[src/rtl/all_pkgs.sv]
// Shared core-wide types and constants: datapath width, writeback source
// select, load funct3 codes and the writeback FSM state encoding.
package all_pkgs;

   localparam int WIDTH = 32;

   typedef enum logic [2:0] {
      WB_ALU = 3'b000,
      WB_MEM = 3'b001,
      WB_PC4 = 3'b010,
      WB_IMM = 3'b011,
      WB_CSR = 3'b100
   } wb_sel_e;

   localparam logic [2:0] F3_LB  = 3'b000;
   localparam logic [2:0] F3_LH  = 3'b001;
   localparam logic [2:0] F3_LW  = 3'b010;
   localparam logic [2:0] F3_LBU = 3'b100;
   localparam logic [2:0] F3_LHU = 3'b101;

   typedef enum logic [1:0] {
      WB_EMPTY    = 2'd0,
      WB_WAIT_MEM = 2'd1,
      WB_COMMIT   = 2'd2
   } wb_state_e;

endpackage

[src/rtl/load_formatter.sv]
// Combinational sub-word load extraction: picks the byte/half lane from an
// aligned memory word and sign- or zero-extends it according to funct3.
module load_formatter
   import all_pkgs::*;
(
   input  logic [WIDTH-1:0] raw,
   input  logic [2:0]       funct3,
   input  logic [1:0]       addr_lo,
   output logic [WIDTH-1:0] data
);

   logic [7:0]  byte_lane;
   logic [15:0] half_lane;

   // NOTE: every always_comb output gets a default before any branch so no latch is inferred.
   always_comb begin
      byte_lane = raw[7:0];
      case (addr_lo)
         2'd0: byte_lane = raw[7:0];
         2'd1: byte_lane = raw[15:8];
         2'd2: byte_lane = raw[23:16];
         2'd3: byte_lane = raw[31:24];
         default: byte_lane = raw[7:0];
      endcase
      half_lane = addr_lo[1] ? raw[31:16] : raw[15:0];

      data = '0;
      case (funct3)
         F3_LB:   data = {{24{byte_lane[7]}}, byte_lane};
         F3_LBU:  data = {24'd0, byte_lane};
         F3_LH:   data = {{16{half_lane[15]}}, half_lane};
         F3_LHU:  data = {16'd0, half_lane};
         F3_LW:   data = raw;
         default: data = '0;
      endcase
   end

endmodule

[src/rtl/writeback_stage.sv]
// Registered MEM/WB writeback stage: accepts one instruction per handshake,
// waits for load data when needed, and issues one register-file write each.
module writeback_stage
   import all_pkgs::*;
#(
   parameter int REG_ADDR_W = 5
) (
   input  logic                  clk,
   input  logic                  rst,
   input  logic                  flush,
   input  logic                  in_valid,
   output logic                  in_ready,
   input  logic                  in_reg_write,
   input  logic [REG_ADDR_W-1:0] in_rd,
   input  logic [2:0]            in_wb_sel,
   input  logic [2:0]            in_funct3,
   input  logic [1:0]            in_addr_lo,
   input  logic [WIDTH-1:0]      in_alu_result,
   input  logic [WIDTH-1:0]      in_pc_plus4,
   input  logic [WIDTH-1:0]      in_imm,
   input  logic [WIDTH-1:0]      in_csr_data,
   input  logic                  mem_rsp_valid,
   input  logic [WIDTH-1:0]      mem_rsp_data,
   output logic                  rf_we,
   output logic [REG_ADDR_W-1:0] rf_rd,
   output logic [WIDTH-1:0]      rf_wdata,
   output logic                  busy
);

   wb_state_e             state_q, state_d;
   logic                  reg_write_q;
   logic [REG_ADDR_W-1:0] rd_q;
   logic [2:0]            funct3_q;
   logic [1:0]            addr_lo_q;

   logic                  accept;
   logic [WIDTH-1:0]      sel_data;
   logic [WIDTH-1:0]      fmt_data;
   logic                  commit_en;
   logic                  commit_we;
   logic [REG_ADDR_W-1:0] commit_rd;
   logic [WIDTH-1:0]      commit_data;

   load_formatter u_load_formatter (
      .raw     (mem_rsp_data),
      .funct3  (funct3_q),
      .addr_lo (addr_lo_q),
      .data    (fmt_data)
   );

   always_comb begin
      sel_data = '0;
      case (in_wb_sel)
         WB_ALU:  sel_data = in_alu_result;
         WB_PC4:  sel_data = in_pc_plus4;
         WB_IMM:  sel_data = in_imm;
         WB_CSR:  sel_data = in_csr_data;
         default: sel_data = '0;
      endcase
   end

   always_comb begin
      in_ready    = !flush && (state_q == WB_EMPTY || state_q == WB_COMMIT);
      accept      = in_valid && in_ready;
      state_d     = state_q;
      commit_en   = 1'b0;
      commit_we   = 1'b0;
      commit_rd   = rd_q;
      commit_data = fmt_data;

      case (state_q)
         WB_EMPTY, WB_COMMIT: begin
            if (!accept) begin
               state_d = WB_EMPTY;
            end else if (in_wb_sel == WB_MEM) begin
               state_d = WB_WAIT_MEM;
            end else begin
               state_d     = WB_COMMIT;
               commit_en   = 1'b1;
               commit_we   = in_reg_write && (in_rd != '0);
               commit_rd   = in_rd;
               commit_data = sel_data;
            end
         end
         WB_WAIT_MEM: begin
            // Flush beats a same-cycle response: the load is dropped unwritten.
            if (flush) begin
               state_d = WB_EMPTY;
            end else if (mem_rsp_valid) begin
               state_d   = WB_COMMIT;
               commit_en = 1'b1;
               commit_we = reg_write_q && (rd_q != '0);
            end
         end
         default: state_d = WB_EMPTY;
      endcase
   end

   // NOTE: sequential state uses non-blocking assignments so all registers update from pre-edge values.
   always_ff @(posedge clk or posedge rst) begin
      if (rst) begin
         state_q     <= WB_EMPTY;
         reg_write_q <= 1'b0;
         rd_q        <= '0;
         funct3_q    <= '0;
         addr_lo_q   <= '0;
      end else begin
         state_q <= state_d;
         if (accept) begin
            reg_write_q <= in_reg_write;
            rd_q        <= in_rd;
            funct3_q    <= in_funct3;
            addr_lo_q   <= in_addr_lo;
         end
      end
   end

   // Output registers double as the WB forwarding source; address/data hold between writes.
   always_ff @(posedge clk or posedge rst) begin
      if (rst) begin
         rf_we    <= 1'b0;
         rf_rd    <= '0;
         rf_wdata <= '0;
      end else begin
         rf_we <= commit_we;
         if (commit_en) begin
            rf_rd    <= commit_rd;
            rf_wdata <= commit_data;
         end
      end
   end

   assign busy = (state_q != WB_EMPTY);

endmodule

[config.mk]
export PLATFORM = ihp-sg13g2
export DESIGN_NAME = writeback_stage
export DESIGN_NICKNAME = d
export VERILOG_FILES = /design/src/rtl/all_pkgs.sv /design/src/rtl/load_formatter.sv /design/src/rtl/writeback_stage.sv
export SDC_FILE = /design/constraint.sdc
export NUM_CORES = 1
export LEC_CHECK = 0
export BUFFER_PORTS_ARGS = -buffer_cell sg13g2_buf_4
export CAP_MARGIN = 30
export CORE_UTILIZATION = 46
export DETAILED_ROUTE_END_ITERATION = 8
export GPL_TIMING_DRIVEN = 0
export PLACE_DENSITY = 0.9
export SYNTH_ARGS = -nofsm -noshare
export SYNTH_HDL_FRONTEND = slang
export SYNTH_SLANG_ARGS = --single-unit
[constraint.sdc]
create_clock -name clk -period 3.7 [get_ports clk]
set_input_delay 0.37 -clock clk [delete_from_list [all_inputs] [get_ports clk]]
set_output_delay 0.37 -clock clk [all_outputs]
set_load 0.05 [all_outputs]
==> results of run 1 <==
[power by group]
part	total, W	switching [W]	internal (W)
Sequential	0.000888	0.0000376	0.000850
Combinational	0.000636	0.000331	0.000305
Clock	0.000219	0.000125	0.0000939
[Yosys cell counts (all sizes together)]
| master | instances | area (um2) |
|---|---|---|
| a21oi | 24 | 228.6 |
| dfrbpq | 51 | 2498 |
| nor4 | 1 | 10.89 |
| or4 | 1 | 14.52 |
| nand3 | 43 | 390.1 |
| nand4 | 1 | 10.89 |
| mux4 | 1 | 38.10 |
| and3 | 3 | 38.10 |
| and2 | 11 | 99.79 |
| nor2b | 13 | 125.2 |
| buf | 48 | 497.1 |
| nand3b | 7 | 88.91 |
| a221oi | 12 | 174.2 |
| nand2b | 6 | 59.88 |
| a22oi | 70 | 759.4 |
| o21ai | 27 | 244.9 |
| a21o | 11 | 139.7 |
| or2 | 9 | 81.65 |
| inv | 28 | 152.4 |
| nand2 | 26 | 188.7 |
| mux2 | 54 | 983.4 |
| nor2 | 27 | 206.8 |
[worst max path at each step]
stage                               endpoint  slack (ns)  cells past startpoint
finish              rf_wdata[31]$_DFFE_PP0P_        1.99                     11
global route         rf_wdata[2]$_DFFE_PP0P_        1.92                     11
CTS                  rf_wdata[0]$_DFFE_PP0P_        2.03                     11
detailed placement   rf_wdata[0]$_DFFE_PP0P_        1.77                     11
global placement    rf_wdata[14]$_DFFE_PP0P_        1.84                      2
floorplan           addr_lo_q[0]$_DFFE_PP0P_        2.23                      1
[kinds of logic after synthesis]
family	Yosys count
simple gates	148
compound gates	144
buf+inv	76
mux	55
flops	51
[critical path: stages]
cell	delay [ns]
buf_4	0.07
buf_4	0.09
buf_1	0.20
buf_4	0.17
buf_1	0.21
buf_2	0.16
buf_1	0.16
nand3_1	0.10
nand3_1	0.08
a21oi_1	0.11
a22oi_1	0.10
[sequential cells by signal (all words and copies together) (netlist names)]
| name | cells |
|---|---|
| rf_we | 1 |
| rd_q | 5 |
| rf_wdata | 32 |
| funct3_q | 3 |
| rf_rd | 5 |
| state_q | 2 |
| addr_lo_q | 2 |
| reg_write_q | 1 |
[cell usage in the layout (no fill, tap or decap), drive strengths merged]
master / instances
buf: 316
a22oi: 70
mux2: 54
dfrbpq: 51
nand3: 43
inv: 33
o21ai: 27
nor2: 27
nand2: 26
a21oi: 24
nor2b: 13
a221oi: 12
and2: 11
a21o: 11
or2: 9
nand3b: 7
nand2b: 6
and3: 3
or4: 1
nor4: 1
nand4: 1
mux4: 1
[layout make-up]
class	count	area, um2	share of cell area [%]
Multi-Input combinational cell	347	3886	36.50
Buffer	48	497.1	4.669
Clock inverter	5	27.22	0.2556
Clock buffer	9	130.6	1.227
Inverter	28	152.4	1.431
Timing Repair Buffer	259	3455	32.45
Sequential cell	51	2498	23.47
[routing by layer]
metal	wire length, um	global-route usage, %	up-vias
Metal2	12260	32.90	2287
Metal1	-	-	2313
Metal4	1323	0.3923	8
Metal3	11090	20.05	240
Metal5	40	0	-
[metrics by stage]
step | utilization [%] | worst slack (ns) | power [W]
floorplan | - | 2.230 | 0.001242
global placement | 68.25 | 1.844 | 0.001496
detailed placement | 70.29 | 1.773 | 0.001526
CTS | 71.35 | 2.027 | 0.001740
global route | 71.35 | 1.922 | 0.001808
finish | 71.35 | 1.990 | 0.001743
==> impl_metrics.json, run 1 <==
{
  "status": "complete, no violations",
  "drv_fanout": 0,
  "rr_endpoint": "rf_wdata[3]$_DFFE_PP0P_",
  "cts_buffer_depth": 2,
  "power.density_mw_per_mm2": 163.7,
  "vias_per_cell": 6.490,
  "critPathLaunch": "in_wb_sel[1]",
  "grtUsageTotal_pct": 12.94,
  "fp.dieW_um": 158.7,
  "p_leak_nw": 362.9,
  "setup_tns_ns": 0,
  "wire_per_inst_um": 33.09,
  "grt_pass1_wl_mm": 36.46,
  "synthesis.area_mm2": 0.007034,
  "clockRootBuffer": "buf_4",
  "holdPathStages": 3,
  "insertion_delay_ns": 0.24,
  "drive_gt1_share_pct": 36.14,
  "ant_nets": 0,
  "drt_first_pass_iters": 5,
  "end_kind": "flop",
  "stdcell_area_mm2": 0.01065,
  "diodes": 0,
  "synth_compound_area_share_pct": 22.00,
  "max_freq_ghz": 0.5848,
  "tightest_slew_ns": 0.3101,
  "rsz0062_at_grt": "no",
  "start_util_pct": 47.14,
  "reg2reg_depth": 8,
  "holdWs_ns": 0.2990,
  "routabilityCongestion": 0.6153,
  "synthMuxAreaShare_pct": 14.53,
  "slew_headroom_pct": 87.63,
  "cp-start-kind": "input pin",
  "die_h_um": 158.7,
  "layout.nets": 923,
  "crit_required_ns": 3.80,
  "timing.rr.start": "addr_lo_q[1]$_DFFE_PP0P_",
  "numCtsBuffers": 9,
  "setup_viol": 0,
  "globalRouteOverflowTotal": 0,
  "hp-start": "in_funct3[1]",
  "min_period_ns": 1.710,
  "nWellTaps": 0,
  "port_buffers": 217,
  "ys_types": 30,
  "ioPinCount": 219,
  "critPathMaxFanout": 8,
  "core-area_mm2": 0.01492,
  "num_rows": 32,
  "synthCells": 474,
  "final_cells": 747,
  "via_count": 4848,
  "routed_wl_mm": 24.72,
  "crit_type": "in2reg",
  "maxCapViolations": 0,
  "drv_slew": 0,
  "ys_ff_latch": 51,
  "path_clk_slew_ns": 0.05,
  "die_area_mm2": 0.02517,
  "synthXorXnorAreaFrac_pct": 0,
  "ys_seq_area_share_pct": 35.53,
  "cts_setup_buffers": 0,
  "htreeDepth": 3,
  "drcViolationCount": 0,
  "postPlaceCellArea_mm2": 0.01049,
  "antenna_found_initial": 0,
  "dp_cells": 733,
  "drt_iter0_drc": 395,
  "cts-resized-gates": 0,
  "grt_max_degree": 9,
  "grt_pass1_vias": 4856,
  "cts_tree": "done",
  "hold_viol": 0,
  "worstPathArrival_ns": 1.81,
  "syn_avg_cell_area_um2": 14.84,
  "synth_comb_area_leader": "compound AO/OA/AOI/OAI gates",
  "hold_buffers": 0,
  "finClkSkew_ns": 0.005205,
  "hpwl_mm": 21.49,
  "period_share_pct": 46.22,
  "synth_nets": 653,
  "hold_path_end": "funct3_q[1]$_DFFE_PP0P_",
  "num-fill-cells": 693,
  "cts_sinks": 51,
  "hold_class": "in2reg",
  "yosys_warnings": 1,
  "area_growth_pct": 51.35,
  "r2r_slack_ns": 2.36,
  "synth_simple_gate_area_share_pct": 18.71,
  "peakVddDrop_uv": 4085
}
(Power assumes the default switching activity.)
==> run 2: changes to the inputs <==
--- a/config.mk
+++ b/config.mk
@@ -7,7 +7,7 @@
 export LEC_CHECK = 0
 export BUFFER_PORTS_ARGS = -buffer_cell sg13g2_buf_4
 export CAP_MARGIN = 30
-export CORE_UTILIZATION = 46
+export CORE_UTILIZATION = 44
 export DETAILED_ROUTE_END_ITERATION = 8
 export GPL_TIMING_DRIVEN = 0
 export PLACE_DENSITY = 0.9
==> constraint.sdc (replaced) <==
create_clock -name clk -period 1.45 [get_ports clk]
set_input_delay 0.145 -clock clk [delete_from_list [all_inputs] [get_ports clk]]
set_output_delay 0.145 -clock clk [all_outputs]
set_load 0.05 [all_outputs]
==> run 2 against run 1 <==
  * Utilization fell by 3.5 points
  * Power grew to 2.6 times the previous value
  * Global-route usage fell by 0.53 points
  * Non-clock buffer count down 1
  * Die area rose by 3.5%
  * Clock power grew to 2.6 times the previous value
  * Cell count decreased by 0.13%
  * Worst hold slack worse by 0.22 ns
  * Largest power group unchanged
==> impl_metrics.json, run 2 (synthesis gave the netlist of run 1 again) <==
{
  "top_regs": "rf_wdata x32, rd_q x5, rf_rd x5",
  "utilization_pct": 67.86,
  "grt_pass1_wl_mm": 35.86,
  "slew_headroom_pct": 88.09,
  "via_count": 4798,
  "critPathLaunch": "funct3_q[0]$_DFFE_PP0P_",
  "p_leak_nw": 410.9,
  "top_layer_used": "Metal5",
  "tightest_slew_ns": 0.2986,
  "cts_setup_buffers": 0,
  "ant_nets": 0,
  "globalRouteOverflowTotal": 0,
  "crit_buf_inv": 3,
  "period_share_pct": 91.75,
  "holdPathStages": 3,
  "grtUsageTotal_pct": 12.42,
  "status": "complete, no violations",
  "crit_type": "reg2reg",
  "min_period_ns": 1.330,
  "cts_tree": "done",
  "start_util_pct": 44.84,
  "top_register": "rf_wdata",
  "hpwl_mm": 21.48,
  "r2r_slack_ns": 0.12,
  "die_area_mm2": 0.02606,
  "numCtsBuffers": 9,
  "vias_per_cell": 6.432,
  "drcViolationCount": 0,
  "drive_gt1_share_pct": 36.60,
  "critPathMaxFanout": 8,
  "crit_path_cell_trace": "nor2_1 > and2_1 > buf_2 > buf_2 > buf_1 > a22oi_1 > a221oi_1",
  "final_common_cell": "buf_4",
  "rsz0062_at_grt": "no",
  "power.density_mw_per_mm2": 417.7,
  "timing.rr.start": "funct3_q[0]$_DFFE_PP0P_",
  "finalPower_w": 0.004446,
  "crit_required_ns": 1.54,
  "path_delay_family": "buffers and inverters",
  "end_kind": "flop",
  "wire_per_inst_um": 32.86,
  "hold_viol": 0,
  "cp-start-kind": "flop",
  "maxCapViolations": 0,
  "finClkSkew_ns": 0.006665,
  "routabilityCongestion": 0.6215,
  "layout_common_cells": "234 x buf_4, 70 x a22oi_1, 52 x mux2_1, 52 x buf_1, 51 x dfrbpq_1",
  "drv_fanout": 0,
  "num_rows": 33,
  "peakVddDrop_uv": 11570,
  "crit_path_frequent_cell": "buf_2",
  "nWellTaps": 0,
  "htreeDepth": 3,
  "ioPinCount": 219,
  "port_buffers": 217,
  "max_freq_ghz": 0.7517,
  "reg2reg_depth": 7,
  "wl_metal3_mm": 11.04,
  "fp.dieW_um": 161.4,
  "crit_path_end": "rf_wdata[9]$_DFFE_PP0P_",
  "cts_buffer_depth": 2,
  "cts_sinks": 51,
  "cp.depth": 7,
  "wirelength_metal2_mm": 11.83,
  "drv_slew": 0,
  "path_clk_slew_ns": 0.05,
  "grt_pass1_vias": 4917,
  "pre_cts_slack_ns": -0.2470,
  "grt_max_degree": 9,
  "rr_endpoint": "rf_wdata[9]$_DFFE_PP0P_",
  "cts-resized-gates": 0,
  "hold_buffers": 0,
  "diodes": 0,
  "drt_iter0_drc": 506,
  "worstPathArrival_ns": 1.42,
  "drt_first_pass_iters": 5,
  "cp_slowest_stage_delay_ns": 0.22,
  "antenna_found_initial": 0,
  "die_h_um": 161.4,
  "hold_class": "in2reg",
  "insertion_delay_ns": 0.24,
  "layout.nets": 922,
  "clockRootBuffer": "buf_4",
  "slowest_stage": "dfrbpq_1",
  "largest_register_ffs": 32,
  "fin_ws_ns": 0.1196,
  "routed_wl_mm": 24.52,
  "wl_metal4_mm": 1.607,
  "core-area_mm2": 0.01569,
  "area_growth_pct": 51.33,
  "setup_viol": 0
}
## run 2: cell count changes in the layout (fill, tap and decap cells not counted)
cell	before	now
buf_1	56	52
buf_2	23	26
## run 2: power breakdown
part           total [W]  switching, W  internal [W]
Sequential       0.00227     0.0000955       0.00217
Clock           0.000560      0.000320      0.000239
Combinational    0.00162      0.000844      0.000778
Total            0.00445       0.00126       0.00319
## run 2: how the worst min path moves through the flow
stage | startpoint | endpoint | slack (ns)
2_1_floorplan | in_funct3[1] | funct3_q[1]$_DFFE_PP0P_ | 0.24
3_3_place_gp | rf_wdata[31]$_DFFE_PP0P_ | rf_wdata[31]$_DFFE_PP0P_ | 0.29
3_5_place_dp | rf_wdata[30]$_DFFE_PP0P_ | rf_wdata[30]$_DFFE_PP0P_ | 0.29
4_1_cts | in_funct3[2] | funct3_q[2]$_DFFE_PP0P_ | 0.07
5_1_grt | in_funct3[1] | funct3_q[1]$_DFFE_PP0P_ | 0.06
6_report | in_funct3[2] | funct3_q[2]$_DFFE_PP0P_ | 0.08
## run 2: worst min-delay path: stages
cell and delay [ns]:
buf_4 0.06, nand2_1 0.03, o21ai_1 0.05
## run 2: metrics by stage
stage | TNS (ns) | instance area [um2] | instances | hold slack (ns)
5_1_grt | 0 | 10650 | 746 | 0.06256
6_report | 0 | 10650 | 746 | 0.08214
3_5_place_dp | -3.119 | 10480 | 732 | 0.2927
2_1_floorplan | 0 | 7034 | 474 | 0.2406
3_3_place_gp | -9.016 | 10180 | 691 | 0.2885
4_1_cts | 0 | 10640 | 746 | 0.07010
## run 2: layer usage
metal	global-route usage (%)	up-vias
Metal1	-	2315
Metal2	30.85	2250
Metal3	19.83	229
Metal4	0.2787	4
Metal5	0	-
## run 2: cell type report
| class | count | area [um2] |
|---|---|---|
| inverter | 28 | 152.4 |
| buffer | 48 | 497.1 |
| multi-input combinational | 347 | 3886 |
| clock buffer | 9 | 130.6 |
| clock inverter | 5 | 27.22 |
| sequential | 51 | 2498 |
| fill | 760 | 5042 |
| timing repair buffer | 258 | 3453 |
==> run 3: changes to the inputs <==
--- a/config.mk
+++ b/config.mk
@@ -11,6 +11,7 @@
 export DETAILED_ROUTE_END_ITERATION = 8
 export GPL_TIMING_DRIVEN = 0
 export PLACE_DENSITY = 0.9
+export REMOVE_ABC_BUFFERS = 1
 export SYNTH_ARGS = -nofsm -noshare
 export SYNTH_HDL_FRONTEND = slang
 export SYNTH_SLANG_ARGS = --single-unit
==> run 3 against run 2 <==
  * Sequential share of layout area rose by 0.61 points
  * Largest power group unchanged
  * Non-clock buffer count fell by 22
  * Critical endpoint is now rf_wdata[6]$_DFFE_PP0P_
  * Largest cell class is now multi-input combinational cells
  * Critical path type is now in2reg
  * Wire length fell by 2.5%
  * Highest routed layer unchanged
  * Critical path depth rose by 3
==> impl_metrics.json, run 3 (synthesis gave the netlist of run 1 again) <==
{
  "final_common_cell": "buf_4",
  "top_layer_used": "Metal5",
  "grt_max_degree": 9,
  "maxCapViolations": 0,
  "r2r_slack_ns": 0.08,
  "largest_register_ffs": 32,
  "insertion_delay_ns": 0.24,
  "dp_cells": 709,
  "num_rows": 33,
  "drive_gt1_share_pct": 34.81,
  "tightest_slew_ns": 0.3653,
  "reg2reg_depth": 8,
  "wl_metal4_mm": 1.516,
  "globalRouteOverflowTotal": 0,
  "power.density_mw_per_mm2": 423.1,
  "nWellTaps": 0,
  "critPathMaxFanout": 8,
  "fp.dieW_um": 161.4,
  "holdPathStages": 3,
  "drv_fanout": 0,
  "drv_slew": 0,
  "slew_headroom_pct": 85.43,
  "hp-start": "in_funct3[2]",
  "drcViolationCount": 0,
  "diodes": 0,
  "cts_sinks": 51,
  "rsz0062_at_grt": "no",
  "rr_endpoint": "rf_wdata[4]$_DFFE_PP0P_",
  "die_h_um": 161.4,
  "via_count": 4697,
  "cts_tree": "done",
  "clockRootBuffer": "buf_4",
  "layout_common_cells": "229 x buf_4, 70 x a22oi_1, 54 x buf_1, 52 x mux2_1, 51 x dfrbpq_1",
  "hold_viol": 0,
  "grt_pass1_wl_mm": 35.10,
  "path_clk_slew_ns": 0.05,
  "wire_per_inst_um": 33.02,
  "grt_pass1_vias": 4656,
  "crit_required_ns": 1.56,
  "num-fill-cells": 749,
  "holdWs_ns": 0.05636,
  "top_regs": "rf_wdata x32, rd_q x5, rf_rd x5",
  "core-area_mm2": 0.01569,
  "top_register": "rf_wdata",
  "grtUsageTotal_pct": 12.08,
  "finalPower_w": 0.004390,
  "p_leak_nw": 426.2,
  "stdcell_area_mm2": 0.01038,
  "numCtsBuffers": 9,
  "end_kind": "flop",
  "worstPathArrival_ns": 1.50,
  "routabilityCongestion": 0.5994,
  "finClkSkew_ns": 0.009653,
  "wirelength_metal2_mm": 12.09,
  "period_share_pct": 95.30,
  "status": "complete, no violations",
  "start_util_pct": 44.84,
  "utilization_pct": 66.15,
  "cp-start-kind": "input pin",
  "ioPinCount": 219,
  "min_period_ns": 1.382,
  "area_growth_pct": 47.51,
  "cts_buffer_depth": 2,
  "wl_metal3_mm": 10.30,
  "final_cells": 724,
  "crit_type": "in2reg",
  "hpwl_mm": 20.46,
  "die_area_mm2": 0.02606,
  "peakVddDrop_uv": 8331,
  "vias_per_cell": 6.488,
  "ant_nets": 0,
  "htreeDepth": 3,
  "layout.nets": 900,
  "drt_first_pass_iters": 4,
  "max_freq_ghz": 0.7237,
  "setup_viol": 0,
  "postPlaceCellArea_mm2": 0.01017,
  "timing.rr.start": "state_q[0]$_DFFE_PP0P_",
  "port_buffers": 218,
  "antenna_found_initial": 0,
  "routed_wl_mm": 23.91,
  "hold_class": "in2reg",
  "drt_iter0_drc": 354,
  "hold_path_end": "funct3_q[2]$_DFFE_PP0P_"
}
-- run 3: worst max path at each step --
stage	to	startpoint	slack, ns	depth (start not counted)
after floorplan	rf_wdata[20]$_DFFE_PP0P_	state_q[0]$_DFFE_PP0P_	-0.26	6
after CTS	rf_wdata[17]$_DFFE_PP0P_	state_q[0]$_DFFE_PP0P_	0.02	9
final	rf_wdata[6]$_DFFE_PP0P_	in_wb_sel[2]	0.07	10
after global routing	rf_wdata[4]$_DFFE_PP0P_	state_q[0]$_DFFE_PP0P_	0.0002	8
after detailed placement	rf_wdata[18]$_DFFE_PP0P_	in_wb_sel[0]	-0.73	12
after global placement	rf_wdata[20]$_DFFE_PP0P_	state_q[0]$_DFFE_PP0P_	-0.64	6
-- run 3: timing repair --
item                                    in CTS  in global routing
hold buffers                                 0                  0
pin swaps                                    1                  1
endpoints found under the setup margin      37                 23
setup buffers                                2                  3
resized for setup                           11                  6
-- run 3: cell type report --
type / count / area (um2) / area share, %
multi-input combinational: 347 / 3892 / 37.51
timing repair buffer: 284 / 3676 / 35.43
sequential: 51 / 2498 / 24.08
inverter: 28 / 152.4 / 1.469
clock buffer: 9 / 130.6 / 1.259
clock inverter: 5 / 27.22 / 0.2623
-- run 3: routing by layer --
metal	GRT usage (%)	vias up
Metal2	30.99	2188
Metal3	18.34	244
Metal5	0	-
Metal1	-	2261
Metal4	0.5051	4
-- run 3: metrics by stage --
stage | TNS (ns) | setup slack (ns)
floorplan | -5.387 | -0.2594
global placement | -25.97 | -0.6412
detailed placement | -19.53 | -0.7316
CTS | 0 | 0.01936
global route | 0 | 0.0001531
finish | 0 | 0.06822
-- run 3: worst max-delay path, stage by stage --
cell	delay [ns]
buf_4	0.08
buf_1	0.19
nor2b_2	0.12
buf_2	0.18
nor2b_1	0.15
nor2_1	0.09
buf_2	0.15
buf_2	0.15
a21o_1	0.14
a22oi_1	0.09
-- run 3: where the power goes --
group	switching (W)	total [W]	internal, W
sequential	0.0000973	0.00227	0.00217
clock	0.000327	0.000567	0.000240
combinational	0.000825	0.00156	0.000732
total	0.00125	0.00439	0.00314
